**config.mk**
```make
export PLATFORM = asap7
export DESIGN_NAME = nibble_serial_adder
export DESIGN_NICKNAME = d
export VERILOG_FILES = /design/src/rtl/nsa_pkg.sv /design/src/rtl/cla4_slice.sv /design/src/rtl/nibble_serial_adder.sv
export SDC_FILE = /design/constraint.sdc
export NUM_CORES = 1
export LEC_CHECK = 0
export BUFFER_PORTS_ARGS = -buffer_cell BUFx2_ASAP7_75t_R
export CAP_MARGIN = 20
export CORE_MARGIN = 1
export CORE_UTILIZATION = 32
export CORNER = TC
export DETAILED_ROUTE_END_ITERATION = 8
export PLACE_DENSITY_LB_ADDON = 0.05
export SLEW_MARGIN = 20
export SYNTH_ARGS = -nofsm -noshare
export SYNTH_HDL_FRONTEND = slang
export SYNTH_SLANG_ARGS = --single-unit
```
**constraint.sdc**
```tcl
# times in ps, capacitances in fF
create_clock -name CLK -period 510 [get_ports CLK]
set_input_delay 0 -clock CLK [delete_from_list [all_inputs] [get_ports CLK]]
set_output_delay 0 -clock CLK [all_outputs]
set_load 5 [all_outputs]
```
**src/rtl/nsa_pkg.sv**
```systemverilog
// Shared types and constants for the nibble-serial adder.
// State encoding, slice width and index-width helper.
package nsa_pkg;

   typedef enum logic [1:0] {
      IDLE = 2'd0,
      RUN  = 2'd1,
      DONE = 2'd2
   } state_e;

   localparam int NIBBLE_W = 4;

   // Never returns 0 so a single-nibble adder still gets a 1-bit index.
   function automatic int clog2(input int n);
      int r;
      r = 1;
      while ((1 << r) < n)
         r = r + 1;
      return r;
   endfunction

endpackage

```
**src/rtl/cla4_slice.sv**
```systemverilog
// 4-bit carry-lookahead slice, the arithmetic core of the adder.
// Also exports the carry into bit 3 for overflow detection.
module cla4_slice (
   input  logic [3:0] a,
   input  logic [3:0] b,
   input  logic       cin,
   output logic [3:0] s,
   output logic       cout,
   output logic       c3
);

   logic [3:0] g;
   logic [3:0] p;
   logic [4:0] c;

   assign g = a & b;
   assign p = a ^ b;

   assign c[0] = cin;
   assign c[1] = g[0] | (p[0] & c[0]);
   assign c[2] = g[1] | (p[1] & g[0])
               | (p[1] & p[0] & c[0]);
   assign c[3] = g[2] | (p[2] & g[1])
               | (p[2] & p[1] & g[0])
               | (p[2] & p[1] & p[0] & c[0]);
   assign c[4] = g[3] | (p[3] & g[2])
               | (p[3] & p[2] & g[1])
               | (p[3] & p[2] & p[1] & g[0])
               | (p[3] & p[2] & p[1] & p[0] & c[0]);

   assign s    = p ^ c[3:0];
   assign cout = c[4];
   assign c3   = c[3];

endmodule

```
**src/rtl/nibble_serial_adder.sv**
```systemverilog
// Multi-cycle W-bit adder: one nibble per clock through a CLA slice,
// carry registered between nibbles, start/done handshake.
module nibble_serial_adder
   import nsa_pkg::*;
#(
   parameter int NIBBLES = 4
) (
   input  logic                   CLK,
   input  logic                   RST_n,
   input  logic                   Start,
   input  logic [4*NIBBLES-1:0]   A,
   input  logic [4*NIBBLES-1:0]   B,
   input  logic                   Cin,
   output logic                   Busy,
   output logic                   Done,
   output logic [4*NIBBLES-1:0]   S,
   output logic                   Cout,
   output logic                   Ovf
);

   localparam int W  = NIBBLE_W * NIBBLES;
   localparam int IW = clog2(NIBBLES);

   state_e         state_q, state_d;
   logic [W-1:0]   a_q, b_q, s_q, s_d;
   logic [IW-1:0]  idx_q;
   logic           c_q, cout_q, ovf_q;

   logic [3:0]     a_nib, b_nib, sum_nib;
   logic           sl_cout, sl_c3;
   logic           accept, last;

   // Start is only honoured outside RUN, which also covers back-to-back.
   assign accept = Start && (state_q != RUN);
   assign last   = (idx_q == IW'(NIBBLES - 1));

   always_ff @(posedge CLK or negedge RST_n) begin
      if (!RST_n)
         state_q <= IDLE;
      else
         state_q <= state_d;
   end

   always_comb begin
      state_d = state_q;
      unique case (state_q)
         IDLE:    state_d = Start ? RUN : IDLE;
         RUN:     state_d = last ? DONE : RUN;
         DONE:    state_d = Start ? RUN : IDLE;
         default: state_d = IDLE;
      endcase
   end

   always_comb begin
      Busy = (state_q == RUN);
      Done = (state_q == DONE);
   end

   always_comb begin
      a_nib = '0;
      b_nib = '0;
      for (int i = 0; i < NIBBLES; i++) begin
         if (idx_q == IW'(i)) begin
            a_nib = a_q[4*i +: 4];
            b_nib = b_q[4*i +: 4];
         end
      end
   end

   cla4_slice u_slice (
      .a    (a_nib),
      .b    (b_nib),
      .cin  (c_q),
      .s    (sum_nib),
      .cout (sl_cout),
      .c3   (sl_c3)
   );

   always_comb begin
      s_d = s_q;
      for (int i = 0; i < NIBBLES; i++) begin
         if (idx_q == IW'(i))
            s_d[4*i +: 4] = sum_nib;
      end
   end

   always_ff @(posedge CLK or negedge RST_n) begin
      if (!RST_n) begin
         a_q    <= '0;
         b_q    <= '0;
         s_q    <= '0;
         idx_q  <= '0;
         c_q    <= 1'b0;
         cout_q <= 1'b0;
         ovf_q  <= 1'b0;
      end else if (accept) begin
         a_q    <= A;
         b_q    <= B;
         s_q    <= '0;
         idx_q  <= '0;
         c_q    <= Cin;
         cout_q <= 1'b0;
         ovf_q  <= 1'b0;
      end else if (state_q == RUN) begin
         s_q <= s_d;
         c_q <= sl_cout;
         if (last) begin
            cout_q <= sl_cout;
            ovf_q  <= sl_c3 ^ sl_cout;
         end else begin
            idx_q <= idx_q + 1'b1;
         end
      end
   end

   assign S    = s_q;
   assign Cout = cout_q;
   assign Ovf  = ovf_q;

endmodule

```
# Word-level counts from Yosys, hierarchy flattened
# Cells that the tools add are included.
# totals
ff_bits,55
input_bits,36
out_inout_bits,20
elab_cells,91
# classes
addsub,1
n_eq_ne,7
n_mux,28
n_bitwise,30
reduce_logical,14
# op_table
cell,count
4-bit 2-to-1 mux,12
16-bit 2-to-1 mux,2
1-bit AND,16
1-bit OR,10
2-bit AND reduction,5
2-bit nonzero test,5
1-bit 2-to-1 mux,9
2-bit 2-to-1 mux,4
4-bit XOR,2
"2-bit equality test, second input constant",3
4-bit AND,1
"2-bit by 1-bit equality test with 1-bit output, second input constant",2
2-bit logical NOT,2
2-bit one-hot mux with 2 select lines,1
"2-bit by 1-bit adder with 2-bit output, second input constant",1
"2-bit by 1-bit != test with 1-bit output, second input constant",1
"2-bit != test, second input constant",1
2-bit OR reduction,1
1-bit logical AND,1
1-bit XOR,1

# Depth between registers and ports, before layout
# Gate-level depths: netlist (run 1).
# logic_depth
depth_word,15
depth_mapped,11
depth_no_buf,8

# Cells and area by module
# From an unflattened synthesis (run 1), not the netlist that was laid out.
# hier_totals
hier_cells,274
area_unflattened_um2,40.780
# by_module_without_submodules
module,n_inst,cells_per_inst,area_each_um2,seq_area_each_um2
nibble_serial_adder,1,256,38.520,20.849
cla4_slice,1,18,2.260,0.000

# Least setup slack after synthesis (run 1)
# No wires, ideal clock.
# synth_path
path_type,reg-to-reg
from,register idx_q[0]
to,"register s_q[9], in the netlist S[9]"
setup_ps,26.9
arrival_time_ps,412.0
t_required_ps,483.1
path_slack_ps,71.0
path_stages_with_launch,12
path_buffers,3
synth_period_minus_slack_ps,439.0
path_cell_list,DFFASRHQNx1 -> BUFx6f -> BUFx3 -> BUFx2 -> NAND2x1 -> OA211x2 -> AO21x1 -> FAx1 -> FAx1 -> INVx1 -> OR3x1 -> OAI21x1
# synth_between
elab_chain_cells,12
word_cells_on_any_way,22
cone_classes,eq/ne (3); mux (11); bitwise (5); reduce/logical (3)
# synth_rtl
item,line,text
"start, declared",nibble_serial_adder.sv:26,logic [IW-1:0] idx_q;
"start signal, assigned",nibble_serial_adder.sv:111,idx_q <= idx_q + 1'b1;
2-bit logical NOT,nibble_serial_adder.sv:63,if (idx_q == IW'(i)) begin
4-bit 2-to-1 mux (4 in a row),nibble_serial_adder.sv:63,
4-bit XOR,cla4_slice.sv:17,assign p = a ^ b;
1-bit AND,cla4_slice.sv:20,assign c[1] = g[0] | (p[0] & c[0]);
1-bit OR,cla4_slice.sv:20,
4-bit XOR,cla4_slice.sv:31,assign s = p ^ c[3:0];
4-bit 2-to-1 mux,nibble_serial_adder.sv:82,if (idx_q == IW'(i))
16-bit 2-to-1 mux,nibble_serial_adder.sv:104,end else if (state_q == RUN) begin
16-bit 2-to-1 mux,nibble_serial_adder.sv:96,end else if (accept) begin
"end signal, assigned",nibble_serial_adder.sv:91,s_q <= '0;
"end signal, assigned",nibble_serial_adder.sv:99,s_q <= '0;
"end signal, assigned",nibble_serial_adder.sv:105,s_q <= s_d;
"end, declared",nibble_serial_adder.sv:25,"logic [W-1:0] a_q, b_q, s_q, s_d;"
# Parallel ways exist; a longest one is shown, timed or not. The select of a mux whose other input is x is not followed.
# A chain may end at the register's enable or synchronous reset.

# Worst setup path after layout (run 1)
# Same ends and word-level chain as after synthesis.

==> results of run 1 <==
-- how the worst min path moves through the flow --
stage | end | slack [ps] | cells past startpoint
2_1_floorplan | Cout | -21 | 0
3_3_place_gp | a_q[11] | 25 | 2
3_5_place_dp | a_q[11] | 25 | 2
4_1_cts | b_q[1] | 3 | 5
5_1_grt | a_q[11] | 0.9 | 5
6_report | a_q[11] | 5 | 5
-- per-stage QoR --
stage	instance area, µm²	worst slack, ps	hold WS [ps]	std cells	utilization
final	60.39	76.81	4.575	600	0.4608
after global routing	60.39	55.30	0.9451	600	0.4608
after CTS	59.52	75.00	3.158	594	0.4542
after detailed placement	51.37	74.13	24.69	486	0.3920
after global placement	51.37	79.60	24.51	486	0.3920
after floorplan	45.66	71.04	-21.16	355	-
-- layout make-up --
cell class	count	area [µm²]	share of cell area
Multi-Input combinational cell	191	19.32	0.3199
Timing Repair Buffer	168	12.79	0.2117
Tie cell	55	2.406	0.03984
Clock buffer	8	0.8602	0.01424
Tap cell	84	2.449	0.04056
Sequential cell	55	20.85	0.3452
Inverter	39	1.720	0.02849
-- synth_stat cells, types with 3 or more instances --
cell type and number:
OA21x2 6, AND2x2 8, AO22x1 3, OAI21x1 5, AO32x1 3, OR3x1 11
OR4x1 3, AND4x1 5, AO21x1 41, OA211x2 11, INVx1 38, OAI22x1 5
AO211x2 4, NAND2x1 17, DFFASRHQNx1 55, AND3x1 25, NOR2x1 30, BUFx2 12
-- timing repair --
action                                  CTS  global route
endpoints found under the setup margin    0             0
hold buffers                            100             4
hold endpoints to repair                 90            31
-- worst max-delay path: stages, from the launching register on --
cell	delay [ps]
DFFASRHQNx1	105
NAND2x1	15
OA211x2	38
AO21x1	29
FAx1	63
FAx1	104
INVx1	18
OR3x1	33
OAI21x1	9
-- cells by family (layout without fill, tap and decap cells) --
kind of cell,count (synthesis),in the layout,synth area share
AO/OA/AOI/OAI,83,83,0.2111
XOR/XNOR,4,4,0.01481
adder cells (fa/ha/maj),2,2,0.009428
AND/OR/NAND/NOR,102,102,0.2108
flip-flops,55,55,0.4815
other,1,55,0.001010
buffers and inverters,54,215,0.07138
-- state kept, by name, indices dropped and copies added (netlist names) --
| register | flops |
|---|---|
| Cout | 1 |
| Ovf | 1 |
| S | 16 |
| a_q | 16 |
| b_q | 16 |
| c_q | 1 |
| idx_q | 2 |
| state_q | 2 |
-- power by group --
group / internal, mW / total (mW) / switching (mW)
sequential: 0.201 / 0.240 / 0.0392
combinational: 0.260 / 0.580 / 0.320
clock: 0.0299 / 0.0696 / 0.0396
total: 0.491 / 0.890 / 0.399
-- per-layer routing --
| layer | global-route usage | part of all wire | vias to the layer above |
|---|---|---|---|
| M7 | 0 | 0 | - |
| M6 | 0 | 0 | 0 |
| M5 | 0.02171 | 0.039 | 0 |
| M4 | 0.02493 | 0.059 | 37 |
| M3 | 0.1378 | 0.50 | 130 |
| M2 | 0.1438 | 0.40 | 1925 |
| M1 | - | - | 1386 |
==> results.toml, run 1 <==
[run_status]
outcome = "finished clean"

[drt]
vias = 3478
viasPerCell = 5.797
ant_nets = 0
m2Wirelength_um = 392
post-route-drc-count = 0
first_pass_iters = 4
drtIter0Drc = 80
wl_m4_um = 58
detail_route.wl_per_cell_um = 1.637
wl_m3_um = 492
routed_wl_um = 982

[worst_hold_path]
min-delay-start = "A[11]"
hold_class = "input pin to flop"

[timing]
hold_viol = 0
layout_min_cycle_time_ps = 433.2
slew_headroom = 0.6369
max_freq_mhz = 2308
rsz0062_at_grt = "no"
skew_ps = 4.274
setup_viol = 0
setup_tns_ps = 0
fin_crit_sh = 0.8494
drv_slew = 0
tightest_slew_ps = 116.2

[global_routing]
grt.total_usage = 0.06725
grt_pass1_wl_um = 1549
grt_max_degree = 56
grt_overflow = 0
grt_pass1_vias = 3320

[die]
rows = 42
die_h_um = 13.63
die_w_um = 13.63
fp.coreArea_um2 = 131.0
pin_count = 56
start_util = 0.3304
die_area_um2 = 185.8

[clock_tree]
clockRootBuffer = "BUFx4"
postCtsSetupBuffers = 0
cts_buffers = 5
ctsResizeCount = 0
h-tree-depth = 2
cts_sinks = 55
clock_latency_ps = 61
cts_tree = "done"
clock_path_buffers = 2
clk_pin_slew_worst_paths_ps = 29

[run]
cap_violations = 0

[yosys]
ys_ff_latch = 55
ys_seq_area_frac = 0.4815
synth_area_um2 = 43.30
ys_types = 32
synthCells = 301
ys_top_cells_by_area = "DFFASRHQNx1, AO21x1, NOR2x1"
synth_flop_cell = "DFFASRHQNx1"
synth.avg_cell_area_um2 = 0.1439
synth_top_area_frac = 0.4815
netlist.top_cell.by_area = "DFFASRHQNx1"
synthArstFlopShare = 1.000
yosysWarnings = 1

[critical_path]
worstRegToRegCells = 8
worstSetupPathType = "flop to flop"
r2r_start = "idx_q[0]"
r2r_end = "S[9]"
endpoint = "S[9]"
cp.required_ps = 553
setup.worst_path.start = "idx_q[0]"
arrival_ps = 477
start_kind = "flop"
end_kind = "flop"
cp_max_fo = 13
r2r_slack_ps = 77

[finish]
fillers = 724
final_cell_mix = "BUFx2, DFFASRHQNx1, TIEHIx1, AO21x1, INVx1"
syn_to_final_growth_pct = 39.46
antenna_cells = 0
mostFrequentLayoutCell = "BUFx2"
layout.nets = 553
layout-drive-gt1-share = 0.4128

[placed_design]
numPortBuffers = 55
dp_hpwl_um = 684.5
gp_congestion = 0.5469

[pwr]
power_density_nw_per_um2 = 14730
ir_drop_mv = 3.425
power.leakage_nw = 40.47
p_total_mw = 0.8895
Power figures use the tool's default switching activity.
==> inputs of run 2 (changes only) <==
==> constraint.sdc (replaced) <==
# times in ps, capacitances in fF
create_clock -name CLK -period 440 [get_ports CLK]
set_input_delay 0 -clock CLK [delete_from_list [all_inputs] [get_ports CLK]]
set_output_delay 0 -clock CLK [all_outputs]
set_load 5 [all_outputs]
==> run 2 against run 1 <==
Effect of this change: power increased by 15%; hold slack gained 1.1 ps; sequential power up 16%; core utilization barely moved; critical path type unchanged; first-iteration DRC count is 13% higher; combinational power is 15% higher; flip-flop and latch count unchanged; non-clock buffer count unchanged.
==> results.toml, run 2 (synthesis gave the netlist of run 1 again) <==
[die]
fp.coreArea_um2 = 131.0
start_util = 0.3304
die_w_um = 13.63
rows = 42
die_h_um = 13.63
die_area_um2 = 185.8
pin_count = 56

[critical_path]
path_cells = "BUFx3, INVx1, AO211x2, AND2x2, FAx1, INVx1, OR3x1, OAI21x1"
critPathBufInv = 3
slowest_delay_ps = 103
start_kind = "flop"
end_kind = "flop"
arrival_ps = 443
critical-path-top-delay-family = "flip-flops"
worstSetupPathType = "flop to flop"
path_common_cell = "INVx1"
cp.required_ps = 482
slowest_stage = "DFFASRHQNx1"
cp_max_fo = 12

[drt]
routed_wl_um = 975
first_pass_iters = 2
m2Wirelength_um = 392
top_layer = "M5"
detail_route.wl_per_cell_um = 1.625
post-route-drc-count = 0
wl_m4_um = 53
drtIter0Drc = 90
viasPerCell = 5.795
vias = 3477
wl_m3_um = 480
ant_nets = 0

[pwr]
internal_power_mw = 0.5683
p_total_mw = 1.027
power_frac_comb = 0.648
seqPwrFrac = 0.271
switching_share = 0.4467
p_switching_mw = 0.4589
power_density_nw_per_um2 = 17000
p_clk_frac = 0.081
ir_drop_mv = 3.669
power.leakage_nw = 40.53

[timing]
setup_tns_ps = 0
fin_crit_sh = 0.9100
skew_ps = 3.270
setup_slack_ps = 39.62
rsz0062_at_grt = "no"
hold_viol = 0
tightest_slew_ps = 144.7
slew_headroom = 0.5479
drv_slew = 0
setup_viol = 0
max_freq_mhz = 2498
whs_ps = 5.650
layout_min_cycle_time_ps = 400.4

[finish]
final_cell_mix = "BUFx2, DFFASRHQNx1, TIEHIx1, AO21x1, INVx1"
syn_to_final_growth_pct = 39.56
layout-drive-gt1-share = 0.4128
mostFrequentLayoutCell = "BUFx2"
antenna_cells = 0
fillers = 721
layout.nets = 553

[global_routing]
grt_pass1_vias = 3265
grt_pass1_wl_um = 1502
grt_max_degree = 56
grt.total_usage = 0.06549
grt_overflow = 0

[clock_tree]
cts_buffers = 5
postCtsSetupBuffers = 0
ctsResizeCount = 0
cts-hold-fix-buffers = 100
h-tree-depth = 2
clock_path_buffers = 2
clk_pin_slew_worst_paths_ps = 28
cts_sinks = 55
cts_tree = "done"
clockRootBuffer = "BUFx4"
clock_latency_ps = 60

[placed_design]
place_ws_ps = 36.01
dp_hpwl_um = 679.7
numPortBuffers = 55
gp_congestion = 0.5495

[worst_hold_path]
hold_class = "input pin to flop"

[run]
cap_violations = 0

[run_status]
outcome = "finished clean"
run 2: cell types whose count changed in the layout (fill, tap and decap cells not counted):
cell	before	now
BUFx2	161	160
BUFx8	0	2
BUFx12	0	1
BUFx12f	1	0
BUFx10	1	0
run 2: layer usage:
layer	vias up	track usage
M1	1386	-
M4	39	0.01859
M5	0	0.02902
M2	1914	0.1397
M3	138	0.1329
M7	-	0
M6	0	0
run 2: final timing paths:
path / start / end / slack (ps) / cells past startpoint
min in group asynchronous: RST_n / a_q[1] / 14 / 6
worst min register to register: S[8] / S[8] / 55 / 1
worst max-delay path: idx_q[0] / S[9] / 40 / 8
worst max register to register: idx_q[0] / S[9] / 40 / 8
worst min-delay path: Cin / c_q / 6 / 6
max in group asynchronous: RST_n / a_q[15] / 384 / 6
run 2: through the flow:
stage                     cell area [µm²]    util  instances
after floorplan                     45.66       -        355
after global placement              51.37  0.3920        486
after detailed placement            51.37  0.3920        486
after CTS                           59.59  0.4547        594
after global routing                60.43  0.4612        600
final                               60.43  0.4612        600
run 2: power groups by stage:
stage	Clock [mW]	Sequential (mW)	Combinational, mW
global route	0.0900	0.284	0.698
global placement	0	0.285	0.616
floorplan	0	0.273	0.540
detailed placement	0	0.284	0.619
CTS	0.0859	0.280	0.667
finish	0.0833	0.279	0.665
run 2: worst reg2reg max path: cells and delay by family, from the launching register on:
family                     cells  stage delay [ps]
and+or+nand+nor                2               60
adders and majority gates      1               73
AOI/OAI and AO/OA              2               52
DFF                            1              103
buffers and inverters          3               96
run 2: cell type report:
class / instances / area (µm²) / area share
well taps: 84 / 2.449 / 0.04053
clock buffers: 8 / 0.9331 / 0.01544
flip-flops and latches: 55 / 20.85 / 0.3450
tie cells: 55 / 2.406 / 0.03981
repair buffers: 168 / 12.76 / 0.2111
multi-input cells: 191 / 19.32 / 0.3197
inverters: 39 / 1.720 / 0.02847
==> inputs of run 3 (changes only) <==
==> constraint.sdc (replaced) <==
# times in ps, capacitances in fF
create_clock -name CLK -period 378 [get_ports CLK]
set_input_delay 0 -clock CLK [delete_from_list [all_inputs] [get_ports CLK]]
set_output_delay 0 -clock CLK [all_outputs]
set_load 5 [all_outputs]
==> run 3 against run 2 <==
Effect of this change: sequential share of layout area is 0.40 points lower; core utilization is 0.55 points higher; via count is 0.32% lower; register-to-register slack worse by 38 ps; hold slack got worse by 1.2 ps; fmax grew 6.4%; combinational power is 24% higher; routed wire length is 1.3% higher; power rose by 21%; global-route usage increased by 0.39 points; clock-buffer cell count did not move; flip-flop and latch count did not move; largest cell class unchanged; highest routed layer unchanged.
==> results.toml, run 3 (synthesis gave the netlist of run 1 again) <==
[clock_tree]
clock_latency_ps = 61
cts_tree = "done"
clock_path_buffers = 2
clockRootBuffer = "BUFx4"
cts_buffers = 5
clk_pin_slew_worst_paths_ps = 29
h-tree-depth = 2
cts_sinks = 55

[placed_design]
numPortBuffers = 55
place_ws_ps = 5.125
gp_congestion = 0.5469
dp_hpwl_um = 686.2

[finish]
fin_util = 0.4666
fillers = 709
seq_area_um2 = 20.85
layout.nets = 560
final_cell_mix = "BUFx2, DFFASRHQNx1, TIEHIx1, AO21x1, INVx1"
layout-drive-gt1-share = 0.4226
multi_input_area_um2 = 19.33
syn_to_final_growth_pct = 41.21
mostFrequentLayoutCell = "BUFx2"
antenna_cells = 0

[critical_path]
worstRegToRegCells = 10
end_kind = "flop"
r2r_slack_ps = 2
slowest_delay_ps = 67
cp.required_ps = 435
path_cells = "BUFx6f, NAND2x1, OA211x2, AO21x1, FAx1, BUFx3, AOI21x1, OR4x1, AND5x1, OR3x1"
slowest_stage = "DFFASRHQNx1"
r2r_start = "idx_q[0]"
r2r_end = "Ovf"
start_kind = "flop"
worstSetupPathType = "flop to flop"
arrival_ps = 434
cp_max_fo = 13

[drt]
ant_nets = 0
detail_route.wl_per_cell_um = 1.628
wl_m3_um = 499
m2Wirelength_um = 397
viasPerCell = 5.710
post-route-drc-count = 0
first_pass_iters = 4
vias = 3466
wl_m4_um = 53
drtIter0Drc = 94
routed_wl_um = 988

[timing]
setup_viol = 0
drv_slew = 0
layout_min_cycle_time_ps = 376.4
max_freq_mhz = 2657
hold_viol = 0
fin_crit_sh = 0.9958
rsz0062_at_grt = "yes"
whs_ps = 4.427
slew_headroom = 0.7601
tightest_slew_ps = 76.77
setup_slack_ps = 1.571
skew_ps = 3.960

[die]
die_w_um = 13.63
rows = 42
start_util = 0.3304
fp.coreArea_um2 = 131.0
pin_count = 56
die_area_um2 = 185.8
die_h_um = 13.63

[global_routing]
grt_pass1_wl_um = 1608
grt_max_degree = 56
grt.total_usage = 0.06943
grt_pass1_vias = 3383
grt_overflow = 0

[worst_hold_path]
hold_path_end = "a_q[9]"
hold_class = "input pin to flop"
hold_depth = 5
min-delay-start = "A[9]"

[pwr]
power.leakage_nw = 41.45
p_total_mw = 1.240
power_density_nw_per_um2 = 20270
ir_drop_mv = 4.023

[run_status]
outcome = "finished clean"

[run]
cap_violations = 0
[run 3: critical path, delay by kind of cell, from the launching register on]
kind,cells,cell delay [ps]
fa+ha+maj,1,44
buf+inv,2,62
flops,1,67
compound gates,3,73
simple gates,4,124
[run 3: final cells by class]
type / count / area share
clock buffer: 8 / 0.01526
inverter: 39 / 0.02814
sequential: 55 / 0.3410
tap: 84 / 0.04006
tie: 55 / 0.03934
timing repair buffer: 175 / 0.2201
multi-input combinational: 191 / 0.3162
[run 3: metal layers]
metal  GRT usage  vias to the layer above  part of all wire
M7             0                        -                 0
M6             0                        0                 0
M5       0.02171                        0             0.038
M4       0.02427                       36             0.054
M3        0.1395                      124              0.51
M2        0.1538                     1906              0.40
M1             -                     1400                 -
[run 3: worst max-delay path by stage]
stage             start  endpoint  slack [ps]
6_report       idx_q[0]       Ovf           2
5_1_grt        idx_q[0]       Ovf         -11
4_1_cts        idx_q[0]      Cout         0.4
3_5_place_dp   idx_q[0]      Cout           5
3_3_place_gp   idx_q[0]       Ovf           6
2_1_floorplan  idx_q[0]      S[9]         -30
[run 3: timing repair]
item | in CTS | in global routing
resized for setup | 0 | 1
hold buffers | 100 | 4
setup buffers | 0 | 2
setup endpoints to repair | 0 | 8
endpoints found under the hold margin | 90 | 55
[run 3: metrics by stage]
stage	instances	setup TNS (ps)	cell area [µm²]
after floorplan	355	-47.63	46.03
after global placement	491	0	51.86
after detailed placement	491	0	51.86
after CTS	599	0	60.08
after global routing	607	-67.11	61.15
final	607	0	61.15
[run 3: where the power goes]
group | total [mW] | switching, mW | leakage (nW) | internal (mW)
sequential | 0.318 | 0.0472 | 9.11 | 0.271
combinational | 0.823 | 0.445 | 31.2 | 0.378
clock | 0.0983 | 0.0539 | 1.14 | 0.0444
total | 1.24 | 0.546 | 41.5 | 0.694
